[src/rtl/uart_pkg.sv]
// Shared definitions for the UART transmit arbitration slice: state encoding,
// default sizing and the byte width.
package uart_pkg;

  localparam int BYTE_W            = 8;
  localparam int DEF_NUM_REQ       = 4;
  localparam int DEF_START_TIMEOUT = 16;

  typedef enum logic [1:0] {
    IDLE       = 2'd0,
    WAIT_START = 2'd1,
    WAIT_DONE  = 2'd2
  } arb_state_t;

endpackage

[src/rtl/uart_tx_arbiter_if.sv]
// Requester and transmitter handshake bundle between byte producers, the
// arbiter and the shared UART transmitter.
interface uart_tx_arbiter_if
  import uart_pkg::*;
#(
  parameter int NUM_REQ = DEF_NUM_REQ
);

  logic [NUM_REQ-1:0]        req_valid;
  logic [BYTE_W*NUM_REQ-1:0] req_data;
  logic [NUM_REQ-1:0]        req_grant;
  logic                      Tx_BUSY;
  logic                      Tx_WR;
  logic [BYTE_W-1:0]         Tx_DATA;

  modport master (
    output req_valid, req_data, Tx_BUSY,
    input  req_grant, Tx_WR, Tx_DATA
  );

  modport slave (
    input  req_valid, req_data, Tx_BUSY,
    output req_grant, Tx_WR, Tx_DATA
  );

endinterface

[src/rtl/uart_tx_arbiter_rr_picker.sv]
// Combinational round-robin picker: first valid requester after owner,
// ascending with wrap. Reusable by any shared-resource controller.
module rr_picker #(
  parameter int NUM_REQ = 4,
  parameter int IDX_W   = $clog2(NUM_REQ)
) (
  input  logic [NUM_REQ-1:0] req_valid,
  input  logic [IDX_W-1:0]   owner,
  output logic               any_valid,
  output logic [IDX_W-1:0]   winner
);

  logic [IDX_W-1:0] cand_s;
  logic [IDX_W-1:0] pick_s;
  logic             found_s;
  logic             hit_s;

  // Scan owner+1 .. owner+NUM_REQ; the owner itself is visited last.
  always_comb begin
    cand_s  = owner;
    pick_s  = owner;
    found_s = 1'b0;
    hit_s   = 1'b0;
    for (int i = 1; i <= NUM_REQ; i++) begin
      cand_s  = IDX_W'((int'(owner) + i) % NUM_REQ);
      hit_s   = !found_s && req_valid[cand_s];
      pick_s  = hit_s ? cand_s : pick_s;
      found_s = found_s | hit_s;
    end
  end

  assign any_valid = |req_valid;
  assign winner    = pick_s;

endmodule

[src/rtl/uart_tx_arbiter.sv]
// Round-robin owner of the single UART transmitter: issues one Tx_WR per
// granted byte and follows Tx_BUSY through the frame before re-arbitrating.
module uart_tx_arbiter
  import uart_pkg::*;
#(
  parameter int NUM_REQ       = DEF_NUM_REQ,
  parameter int START_TIMEOUT = DEF_START_TIMEOUT,
  parameter int IDX_W         = $clog2(NUM_REQ)
) (
  input  logic             clk,
  input  logic             reset,
  uart_tx_arbiter_if.slave bus,
  output logic [IDX_W-1:0] owner,
  output logic             tx_timeout
);

  localparam int               CNT_W     = $clog2(START_TIMEOUT + 1);
  localparam logic [IDX_W-1:0] OWNER_RST = IDX_W'(NUM_REQ - 1);
  localparam logic [CNT_W-1:0] CNT_LAST  = CNT_W'(START_TIMEOUT);

  arb_state_t          state_r, state_s;
  logic [CNT_W-1:0]    cnt_r, cnt_s;
  logic                tx_wr_r, tx_wr_s;
  logic [BYTE_W-1:0]   tx_data_r, tx_data_s;
  logic [NUM_REQ-1:0]  grant_r, grant_s;
  logic [IDX_W-1:0]    owner_r, owner_s;
  logic                timeout_r, timeout_s;
  logic                any_valid_s;
  logic [IDX_W-1:0]    winner_s;

  rr_picker #(
    .NUM_REQ (NUM_REQ),
    .IDX_W   (IDX_W)
  ) u_picker (
    .req_valid (bus.req_valid),
    .owner     (owner_r),
    .any_valid (any_valid_s),
    .winner    (winner_s)
  );

  // Next state, start-timeout counter and next values of the output registers.
  always_comb begin
    state_s   = state_r;
    cnt_s     = cnt_r;
    tx_wr_s   = 1'b0;
    grant_s   = {NUM_REQ{1'b0}};
    tx_data_s = tx_data_r;
    owner_s   = owner_r;
    timeout_s = 1'b0;
    case (state_r)
      IDLE: begin
        if (any_valid_s && !bus.Tx_BUSY) begin
          tx_wr_s   = 1'b1;
          grant_s   = NUM_REQ'(1'b1) << winner_s;
          tx_data_s = bus.req_data[int'(winner_s)*BYTE_W +: BYTE_W];
          owner_s   = winner_s;
          cnt_s     = {CNT_W{1'b0}};
          state_s   = WAIT_START;
        end else begin
          state_s   = IDLE;
        end
      end
      WAIT_START: begin
        // Tx_BUSY takes priority over a timeout landing on the same edge.
        if (bus.Tx_BUSY) begin
          cnt_s     = {CNT_W{1'b0}};
          state_s   = WAIT_DONE;
        end else if ((cnt_r + CNT_W'(1'b1)) == CNT_LAST) begin
          cnt_s     = {CNT_W{1'b0}};
          timeout_s = 1'b1;
          state_s   = IDLE;
        end else begin
          cnt_s     = cnt_r + CNT_W'(1'b1);
        end
      end
      WAIT_DONE: begin
        if (!bus.Tx_BUSY) begin
          state_s = IDLE;
        end else begin
          state_s = WAIT_DONE;
        end
      end
      default: begin
        state_s = IDLE;
        cnt_s   = {CNT_W{1'b0}};
      end
    endcase
  end

  // State, counter and output registers.
  always_ff @(posedge clk) begin
    if (reset) begin
      state_r   <= IDLE;
      cnt_r     <= {CNT_W{1'b0}};
      tx_wr_r   <= 1'b0;
      tx_data_r <= 8'h00;
      grant_r   <= {NUM_REQ{1'b0}};
      owner_r   <= OWNER_RST;
      timeout_r <= 1'b0;
    end else begin
      state_r   <= state_s;
      cnt_r     <= cnt_s;
      tx_wr_r   <= tx_wr_s;
      tx_data_r <= tx_data_s;
      grant_r   <= grant_s;
      owner_r   <= owner_s;
      timeout_r <= timeout_s;
    end
  end

  assign bus.Tx_WR     = tx_wr_r;
  assign bus.Tx_DATA   = tx_data_r;
  assign bus.req_grant = grant_r;
  assign owner         = owner_r;
  assign tx_timeout    = timeout_r;

endmodule

[src/flat_wrapper.sv]
// flat-port wrapper written by rule: the top's interface ports become plain ports
module uart_tx_arbiter_flat import uart_pkg::*;
#(
  parameter int NUM_REQ       = DEF_NUM_REQ,
  parameter int START_TIMEOUT = DEF_START_TIMEOUT,
  parameter int IDX_W         = $clog2(NUM_REQ)
)
  (clk, reset, owner, tx_timeout, bus_req_valid, bus_req_data, bus_Tx_BUSY, bus_req_grant, bus_Tx_WR, bus_Tx_DATA);
  uart_tx_arbiter_if #(.NUM_REQ(NUM_REQ)) bus_i ();
  input  logic clk;
  input  logic reset;
  output logic [IDX_W-1:0] owner;
  output logic tx_timeout;
  input wire logic [$bits(bus_i.req_valid)-1:0] bus_req_valid;
  input wire logic [$bits(bus_i.req_data)-1:0] bus_req_data;
  input wire logic [$bits(bus_i.Tx_BUSY)-1:0] bus_Tx_BUSY;
  output wire logic [$bits(bus_i.req_grant)-1:0] bus_req_grant;
  output wire logic [$bits(bus_i.Tx_WR)-1:0] bus_Tx_WR;
  output wire logic [$bits(bus_i.Tx_DATA)-1:0] bus_Tx_DATA;
  assign bus_i.req_valid = bus_req_valid;
  assign bus_i.req_data = bus_req_data;
  assign bus_i.Tx_BUSY = bus_Tx_BUSY;
  assign bus_req_grant = bus_i.req_grant;
  assign bus_Tx_WR = bus_i.Tx_WR;
  assign bus_Tx_DATA = bus_i.Tx_DATA;
  uart_tx_arbiter #(.NUM_REQ(NUM_REQ), .START_TIMEOUT(START_TIMEOUT), .IDX_W(IDX_W)) u_core (.clk(clk), .reset(reset), .bus(bus_i), .owner(owner), .tx_timeout(tx_timeout));
endmodule
[config.mk]
export PLATFORM = asap7
export DESIGN_NAME = uart_tx_arbiter_flat
export DESIGN_NICKNAME = d
export VERILOG_FILES = /design/src/rtl/uart_pkg.sv /design/src/rtl/uart_tx_arbiter_if.sv /design/src/rtl/uart_tx_arbiter_rr_picker.sv /design/src/rtl/uart_tx_arbiter.sv /design/src/flat_wrapper.sv
export SDC_FILE = /design/constraint.sdc
export NUM_CORES = 1
export LEC_CHECK = 0
export CORE_MARGIN = 1
export CORE_UTILIZATION = 40
export CORNER = BC
export CTS_BUF_LIST = BUFx8_ASAP7_75t_R
export DETAILED_ROUTE_END_ITERATION = 12
export DONT_BUFFER_PORTS = 1
export PLACE_DENSITY_LB_ADDON = 0.12
export SYNTH_ARGS = -nofsm -noshare
export SYNTH_HDL_FRONTEND = slang
export SYNTH_SLANG_ARGS = --single-unit
export TNS_END_PERCENT = 100
[constraint.sdc]
# times in ps, capacitances in fF
create_clock -name clk -period 180 [get_ports clk]
set_clock_uncertainty 15 [all_clocks]
set_input_delay 18 -clock clk [delete_from_list [all_inputs] [get_ports clk]]
set_output_delay 18 -clock clk [all_outputs]
set_load 0.5 [all_outputs]
==> results.json, run 1 <==
{
  "synth.area.top_cells": "DFFHQNx1 34%, AND3x1 8.0%, AO221x1 7.4%",
  "r2r_setup_slack_ps": -6,
  "chipWidth_um": 9.01,
  "core_area_um2": 47.0,
  "die_h_um": 9.01,
  "pre_cts_slack_ps": -9.24,
  "initial_core_util_pct": 41.8,
  "path_cells": "BUFx3, AO221x2, BUFx3, NAND2x2, AO211x2, AO32x1",
  "power.total_uw": 565,
  "synth_common_cells": "26 x INVx1, 23 x DFFHQNx1, 18 x AND3x1",
  "worstPathArrival_ps": 199,
  "hold_depth": 3,
  "synthesis.nets": 190,
  "post-dp-hpwl_um": 329,
  "drive_gt1_share_pct": 48.6,
  "fmax_ghz": 5.37,
  "cts_sinks": 23,
  "reg2reg_depth": 6,
  "root_buffer": "BUFx8",
  "cts_tree": "done",
  "synth-seq-cells": 23,
  "cp_common_cell": "BUFx3",
  "p_leak_nw": 15.8,
  "synth.top_cell.area_share_pct": 34.1,
  "worst-setup-path-type": "register to register",
  "cp_max_fo": 8,
  "syn_to_final_growth_pct": 35.2,
  "cp_top_family": "compound AO/OA/AOI/OAI gates",
  "power_density_nw_per_um2": 21300,
  "drc_errors": 0,
  "multi_input_area_um2": 11.1,
  "regArea_um2": 6.71,
  "cts_max_level": 1,
  "synth-seq-area-share_pct": 34.1,
  "antenna_cells": 0,
  "p_switching_uw": 161,
  "fp.dieArea_um2": 81.2,
  "drtAntennaViolNets": 0,
  "hold_viol_final": 1,
  "synth-main-ff-cell": "DFFHQNx1",
  "crit_path_end_kind": "register",
  "rows": 25,
  "p_sw_share_pct": 28.6,
  "clk_latency_ps": 35,
  "async_flop_share_pct": 0,
  "fin_ws_ps": -6.24,
  "syn_area_um2": 19.7,
  "ir_worst_vdd_uv": 4920,
  "tightestPinTransition_ps": 42.3,
  "netlist_instances": 151,
  "firstDrtPassIters": 4,
  "vias": 1643,
  "clockPowerShare_pct": 26.2,
  "p_comb_share_pct": 34.5,
  "fin_crit_ps": 186,
  "first_global_vias": 1629,
  "crit_cells": 6,
  "seq_power_share_pct": 39.4,
  "fin_crit_sh_pct": 103,
  "first_iter_violations": 40,
  "maxCapViolCount": 0,
  "grt_pass1_wl_um": 710,
  "synth.avg_cell_area_um2": 0.130,
  "internal_power_uw": 403,
  "final_util_pct": 56.5,
  "cp_slowest_cell": "DFFHQNx1",
  "slew_headroom_pct": 86.8,
  "hold_path.class": "input port to register",
  "cp_num_buf_inv": 2,
  "yosysTopAreaCell": "DFFHQNx1",
  "routed_wirelength_um": 469,
  "worstPathRequired_ps": 192,
  "drv_slew": 0,
  "violations": "hold timing, setup timing",
  "clockBufferDepth": 2,
  "outcome": "complete, but fails checks",
  "synth.most_common_cell": "INVx1",
  "io_pins": 55,
  "worst_setup_path_start_kind": "register",
  "ys_warn_count": 1,
  "slowest_delay_ps": 41,
  "rsz0062_at_grt": "yes",
  "yosysUniqueCellTypes": 32,
  "grt_max_degree": 15,
  "holdWs_ps": -0.347,
  "wl_per_cell_um": 1.75,
  "grt_usage_pct": 7.02,
  "finalSetupViolCount": 8,
  "via_per_inst": 6.13,
  "cts_made_buffers": 3,
  "design_area_um2": 26.6,
  "path_clk_slew_ps": 14,
  "finalNetCount": 258,
  "nFillCells": 257,
  "post_dp_cell_area_um2": 21.5,
  "place_congestion": 0.545,
  "overflow": 0,
  "portBuffers": 0
}
-- final cells by class --
cell class | instances | share of cell area, %
Inverter | 27 | 4.50
Sequential cell | 23 | 25.2
Clock inverter | 1 | 0.329
Multi-Input combinational cell | 94 | 41.6
Clock buffer | 3 | 1.98
Tap cell | 50 | 5.49
Timing Repair Buffer | 70 | 20.9
-- worst paths after layout --
kind                                       from               endpoint
worst max-delay path            u_core.owner[0]  u_core.bus.Tx_DATA[4]
worst min-delay path            bus_req_data[8]  u_core.bus.Tx_DATA[0]
worst max register to register  u_core.owner[0]  u_core.bus.Tx_DATA[4]
worst min register to register  u_core.cnt_r[3]        u_core.cnt_r[3]
-- layout by cell type (no fill, tap or decap), types with 3 or more instances in the layout --
cell,n
AND2x2,8
AND3x1,18
AO211x2,6
AO21x1,6
AO221x1,10
AO32x1,6
AOI21x1,3
BUFx2,52
BUFx3,15
BUFx6f,3
BUFx8,3
DFFHQNx1,23
INVx1,26
NAND2x1,3
NOR2x1,5
OR2x2,5
OR3x1,5
-- registers in the layout (all words and copies together) (netlist names) --
| signal | count |
|---|---|
| u_core.state_r | 2 |
| u_core.bus.req_grant | 4 |
| u_core.bus.Tx_WR | 1 |
| u_core.tx_timeout | 1 |
| u_core.bus.Tx_DATA | 8 |
| u_core.cnt_r | 5 |
| u_core.owner | 2 |
-- metal layers --
metal  vias to the layer above  global-route usage [%]  wire, um
M4                          33                    2.97        49
M7                           -                       0         0
M2                         838                    15.1       174
M1                         672                       -         -
M5                           2                    2.24        25
M3                          98                    13.9       218
M6                           0                       0         0
-- cells by family (layout without fill, tap and decap cells) --
family,count (synthesis),count (layout),share of synthesized area [%]
AOI/OAI and AO/OA,41,41,30.4
xor gates and xnor gates,1,1,0.816
buffers and inverters,35,101,10.8
and+or+nand+nor,51,52,23.8
DFF,23,23,34.1
-- per-stage QoR --
stage / cells / setup TNS (ps)
2_1_floorplan: 151 / -49.7
3_3_place_gp: 206 / -45.1
3_5_place_dp: 206 / -66.0
4_1_cts: 265 / -30.9
5_1_grt: 268 / -78.1
6_report: 268 / -37.3
-- power by group through the flow --
stage	Clock [mW]	Combinational [mW]	Sequential, mW
floorplan	0	0.133	0.230
global placement	0	0.151	0.229
detailed placement	0	0.152	0.229
CTS	0.149	0.189	0.223
global route	0.154	0.203	0.223
finish	0.148	0.195	0.222
-- worst register-to-register path: cells and delay by family, from the launching register on --
kind / cells / stage delay (ps)
compound gates: 3 / 70
simple gates: 1 / 17
buf+inv: 2 / 36
flops: 1 / 41
-- timing repair --
action,4_1_cts,5_1_grt
hold buffers,52,0
gates resized for setup,2,0
pin swaps,3,3
setup buffers,2,3
endpoints found under the hold margin,19,0
cloned,1,0
endpoints found under the setup margin,8,9
Power figures use the tool's default switching activity.
==> run 2: changes to the inputs <==
- PLACE_DENSITY: not set -> 0.63
- PLACE_DENSITY_LB_ADDON: 0.12 -> not set
==> results.json, run 2 (synthesized netlist as in run 1, its figures left out) <==
{
  "fmax_ghz": 5.41,
  "post-dp-hpwl_um": 327,
  "cp_slowest_cell": "DFFHQNx2",
  "wl_per_cell_um": 1.74,
  "drc_errors": 0,
  "finalSetupViolCount": 8,
  "r2r_setup_slack_ps": -5,
  "rsz0062_at_grt": "yes",
  "grt_pass1_wl_um": 706,
  "place_congestion": 0.544,
  "fin_ws_ps": -5.00,
  "power.total_uw": 544,
  "final_cell_mix": "52 x BUFx2, 26 x INVx1, 21 x DFFHQNx1",
  "path_cells": "NAND2x1, OA211x2, OAI21x1, BUFx3, AO211x2, AO32x1",
  "maxCapViolCount": 0,
  "worstPathRequired_ps": 192,
  "outcome": "complete, but fails checks",
  "nFillCells": 253,
  "layout_commonest_cell": "BUFx2",
  "via_per_inst": 6.03,
  "portBuffers": 0,
  "path_clk_slew_ps": 13,
  "fin_crit_sh_pct": 103,
  "violations": "hold timing, setup timing",
  "core_area_um2": 47.0,
  "drive_gt1_share_pct": 47.9,
  "finalNetCount": 251,
  "drtAntennaViolNets": 0,
  "clockBufferDepth": 2,
  "fp.dieArea_um2": 81.2,
  "worstPathArrival_ps": 197,
  "holdWs_ps": -0.347,
  "largest_reg_flops": 8,
  "cp_num_buf_inv": 1,
  "hold_viol_final": 2,
  "root_buffer": "BUFx8",
  "firstDrtPassIters": 4,
  "crit_path_end_kind": "register",
  "chipWidth_um": 9.01,
  "clk_latency_ps": 35,
  "cts_made_buffers": 3,
  "slew_headroom_pct": 85.2,
  "first_global_vias": 1627,
  "cts_max_level": 1,
  "vias": 1575,
  "power_density_nw_per_um2": 21100,
  "initial_core_util_pct": 41.8,
  "antenna_cells": 0,
  "die_h_um": 9.01,
  "drv_slew": 0,
  "cts_tree": "done",
  "rows": 25,
  "routed_wirelength_um": 455,
  "syn_to_final_growth_pct": 31.3,
  "p_leak_nw": 15.2,
  "slowest_delay_ps": 49,
  "tightestPinTransition_ps": 47.2,
  "worst_setup_path_start_kind": "register",
  "overflow": 0,
  "hold_path.class": "input port to register",
  "ir_worst_vdd_uv": 4960,
  "pre_cts_slack_ps": -8.78,
  "cp_max_fo": 6,
  "cp_top_family": "compound AO/OA/AOI/OAI gates",
  "cts_sinks": 23,
  "grt_usage_pct": 6.90,
  "grt_max_degree": 17,
  "io_pins": 55,
  "first_iter_violations": 38,
  "worst-setup-path-type": "register to register",
  "fin_crit_ps": 185
}
run 2: cell type report:
| type | count | area (um2) | area share (%) |
|---|---|---|---|
| tap | 50 | 1.46 | 5.65 |
| inverter | 27 | 1.20 | 4.63 |
| multi-input combinational | 93 | 10.8 | 41.9 |
| clock inverter | 1 | 0.0583 | 0.226 |
| sequential | 23 | 6.74 | 26.1 |
| clock buffer | 3 | 0.525 | 2.03 |
| timing repair buffer | 64 | 5.02 | 19.4 |
run 2: repair_timing:
item,4_1_cts,5_1_grt
setup endpoints to repair,8,9
gates resized for setup,1,1
endpoints found under the hold margin,19,2
hold buffers,50,2
pin swaps,3,4
setup buffers,1,1
cloned,0,0
run 2: power by group:
part	total [mW]	switching, mW	internal [mW]
logic	0.177	0.0804	0.0967
registers	0.224	0.00801	0.216
clock network	0.143	0.0650	0.0777
total	0.544	0.153	0.391
run 2: worst paths after layout:
| check | startpoint | endpoint | depth (start not counted) |
|---|---|---|---|
| max | u_core.owner[0] | u_core.bus.Tx_DATA[5] | 6 |
| min | reset | u_core.bus.Tx_DATA[2] | 4 |
| max reg2reg | u_core.owner[0] | u_core.bus.Tx_DATA[5] | 6 |
| min reg2reg | u_core.cnt_r[3] | u_core.cnt_r[3] | 1 |
run 2: tightest hold or removal path, cell delays in order:
cell and delay [ps]:
NOR2x1 7, BUFx2 14, AND2x2 13, AO31x2 9
run 2: per-layer routing:
layer	part of all wire [%]	GRT usage [%]	up-vias	wire length [um]
M2	37	14.9	798	169
M5	6.8	2.94	0	31
M1	-	-	657	-
M4	11	2.81	26	51
M3	45	13.2	94	203
M7	0	0	-	0
M6	0	0	0	0
run 2: per-stage QoR:
step	std cells	area, um2	setup TNS [ps]	util, %	hold WS, ps
global route	261	25.8	-71.9	54.9	0.0548
detailed placement	203	21.2	-65.0	45.1	-0.907
floorplan	151	19.7	-49.7	-	2.46
finish	261	25.8	-27.0	54.9	-0.347
global placement	203	21.2	-45.7	45.1	-1.33
CTS	258	25.6	-29.3	54.4	0.0309
==> run 3: changes to the inputs <==
- CELL_PAD_IN_SITES_DETAIL_PLACEMENT: not set -> 0
- CELL_PAD_IN_SITES_GLOBAL_PLACEMENT: not set -> 1
- CORE_UTILIZATION: 40 -> 44
- PLACE_DENSITY: 0.63 -> 0.83
==> results.json, run 3 (synthesized netlist as in run 1, its figures left out) <==
{
  "fin_crit_ps": 186,
  "rsz0062_at_grt": "yes",
  "via_per_inst": 6.16,
  "drtAntennaViolNets": 0,
  "fmax_ghz": 5.39,
  "violations": "setup timing",
  "antenna_cells": 0,
  "rows": 24,
  "firstDrtPassIters": 3,
  "drive_gt1_share_pct": 50.2,
  "r2r_setup_slack_ps": -6,
  "io_pins": 55,
  "initial_core_util_pct": 45.7,
  "nFillCells": 223,
  "maxCapViolCount": 0,
  "dp.cells": 205,
  "clockBufferDepth": 2,
  "grt_max_degree": 15,
  "finalSetupTns_ps": -32.1,
  "worst_setup_path_start_kind": "register",
  "die_h_um": 8.68,
  "worstPathArrival_ps": 203,
  "grt_pass1_wl_um": 698,
  "first_global_vias": 1625,
  "regArea_um2": 6.74,
  "finalNetCount": 259,
  "stdcell_count": 267,
  "post-dp-hpwl_um": 313,
  "cts_max_level": 1,
  "clk_latency_ps": 35,
  "rr_endpoint": "u_core.bus.Tx_DATA[6]",
  "core_area_um2": 43.0,
  "grt_usage_pct": 7.24,
  "drc_errors": 0,
  "finalSetupViolCount": 8,
  "overflow": 0,
  "outcome": "complete, but fails checks",
  "path_clk_slew_ps": 13,
  "layout_commonest_cell": "BUFx2",
  "vias": 1646,
  "multi_input_area_um2": 11.0,
  "drv_slew": 0,
  "crit_path_end_kind": "register",
  "root_buffer": "BUFx8",
  "hold_path.class": "input port to register",
  "min_from": "bus_req_data[3]",
  "p_leak_nw": 16.4,
  "hold_depth": 3,
  "design_area_um2": 26.7,
  "wl_per_cell_um": 1.65,
  "cts_sinks": 23,
  "final_cell_mix": "54 x BUFx2, 26 x INVx1, 21 x DFFHQNx1",
  "post_dp_cell_area_um2": 21.5,
  "routed_wirelength_um": 440,
  "r2r-start": "u_core.owner[1]",
  "worst-setup-path-type": "register to register",
  "fin_ws_ps": -5.68,
  "slew_headroom_pct": 87.0,
  "reg2reg_depth": 5,
  "hold_viol_final": 0,
  "syn_to_final_growth_pct": 35.8,
  "portBuffers": 0,
  "final_util_pct": 62.0,
  "power_density_nw_per_um2": 20900,
  "fp.dieArea_um2": 75.4,
  "largest_reg_flops": 8,
  "worstPathRequired_ps": 198,
  "path_cells": "AO221x2, BUFx6f, AND3x1, AO221x1, AO32x1",
  "place_congestion": 0.535,
  "cp_max_fo": 8,
  "cts_made_buffers": 3,
  "slowest_delay_ps": 51,
  "first_iter_violations": 31,
  "chipWidth_um": 8.68,
  "tightestPinTransition_ps": 41.5,
  "holdPathEnd": "u_core.bus.Tx_DATA[3]",
  "cts_tree": "done",
  "cp_slowest_cell": "DFFHQNx2",
  "power.total_uw": 558,
  "ir_worst_vdd_uv": 4930,
  "fin_crit_sh_pct": 103
}
-- run 3: cell types whose count changed in the layout (fill, tap and decap cells not counted) --
cell and change:
BUFx2 +2, AND2x2 -1, INVx2 -1, AND2x4 +1, OR3x1 -1, BUFx6f +2
INVx4 +1, OR3x2 +1, NAND2x2 +1, BUFx3 +3
-- run 3: worst max-delay path by stage --
| stage | from | end | slack, ps | depth (start not counted) |
|---|---|---|---|---|
| 2_1_floorplan | u_core.owner[0] | u_core.bus.Tx_DATA[2] | -9 | 6 |
| 3_3_place_gp | u_core.owner[0] | u_core.bus.Tx_DATA[5] | -7 | 6 |
| 3_5_place_dp | u_core.owner[0] | u_core.bus.Tx_DATA[4] | -9 | 6 |
| 4_1_cts | u_core.owner[0] | u_core.bus.Tx_DATA[3] | -5 | 6 |
| 5_1_grt | u_core.owner[0] | u_core.bus.Tx_DATA[0] | -8 | 6 |
| 6_report | u_core.owner[1] | u_core.bus.Tx_DATA[6] | -6 | 5 |
-- run 3: repair_timing --
item,4_1_cts,5_1_grt
hold buffers,53,1
resized for setup,4,2
endpoints found under the hold margin,19,1
setup buffers,3,0
endpoints found under the setup margin,8,12
pin swaps,15,4
cloned,1,0
-- run 3: metrics by stage --
stage	hold WS [ps]	setup slack (ps)
finish	0.676	-5.68
CTS	0.0663	-4.55
floorplan	2.46	-9.31
global placement	-1.49	-6.70
detailed placement	-1.34	-8.78
global route	0.172	-8.43
-- run 3: layout make-up --
| cell class | instances | share of cell area [%] |
|---|---|---|
| Sequential cell | 23 | 25.2 |
| Multi-Input combinational cell | 94 | 41.3 |
| Clock inverter | 1 | 0.328 |
| Inverter | 27 | 4.48 |
| Tap cell | 48 | 5.24 |
| Timing Repair Buffer | 71 | 21.4 |
| Clock buffer | 3 | 1.97 |
-- run 3: report_power, final --
part | internal [mW] | total [mW] | switching (mW) | leakage [nW]
combinational | 0.105 | 0.189 | 0.0842 | 12.1
clock | 0.0793 | 0.145 | 0.0657 | 0.522
sequential | 0.216 | 0.224 | 0.00759 | 3.75
-- run 3: layer usage --
layer | routed length, um | GRT usage (%) | part of all wire, %
M2 | 166 | 15.5 | 38
M3 | 195 | 13.6 | 44
M4 | 44 | 2.22 | 10
M5 | 34 | 4.24 | 7.7
M6 | 0 | 0 | 0
M7 | 0 | 0 | 0
-- run 3: worst max-delay path: cells and delay by family, from the launching register on --
| family | cells | cell delay [ps] |
|---|---|---|
| simple gates | 1 | 12 |
| buf+inv | 1 | 20 |
| compound gates | 3 | 85 |
| flops | 1 | 51 |
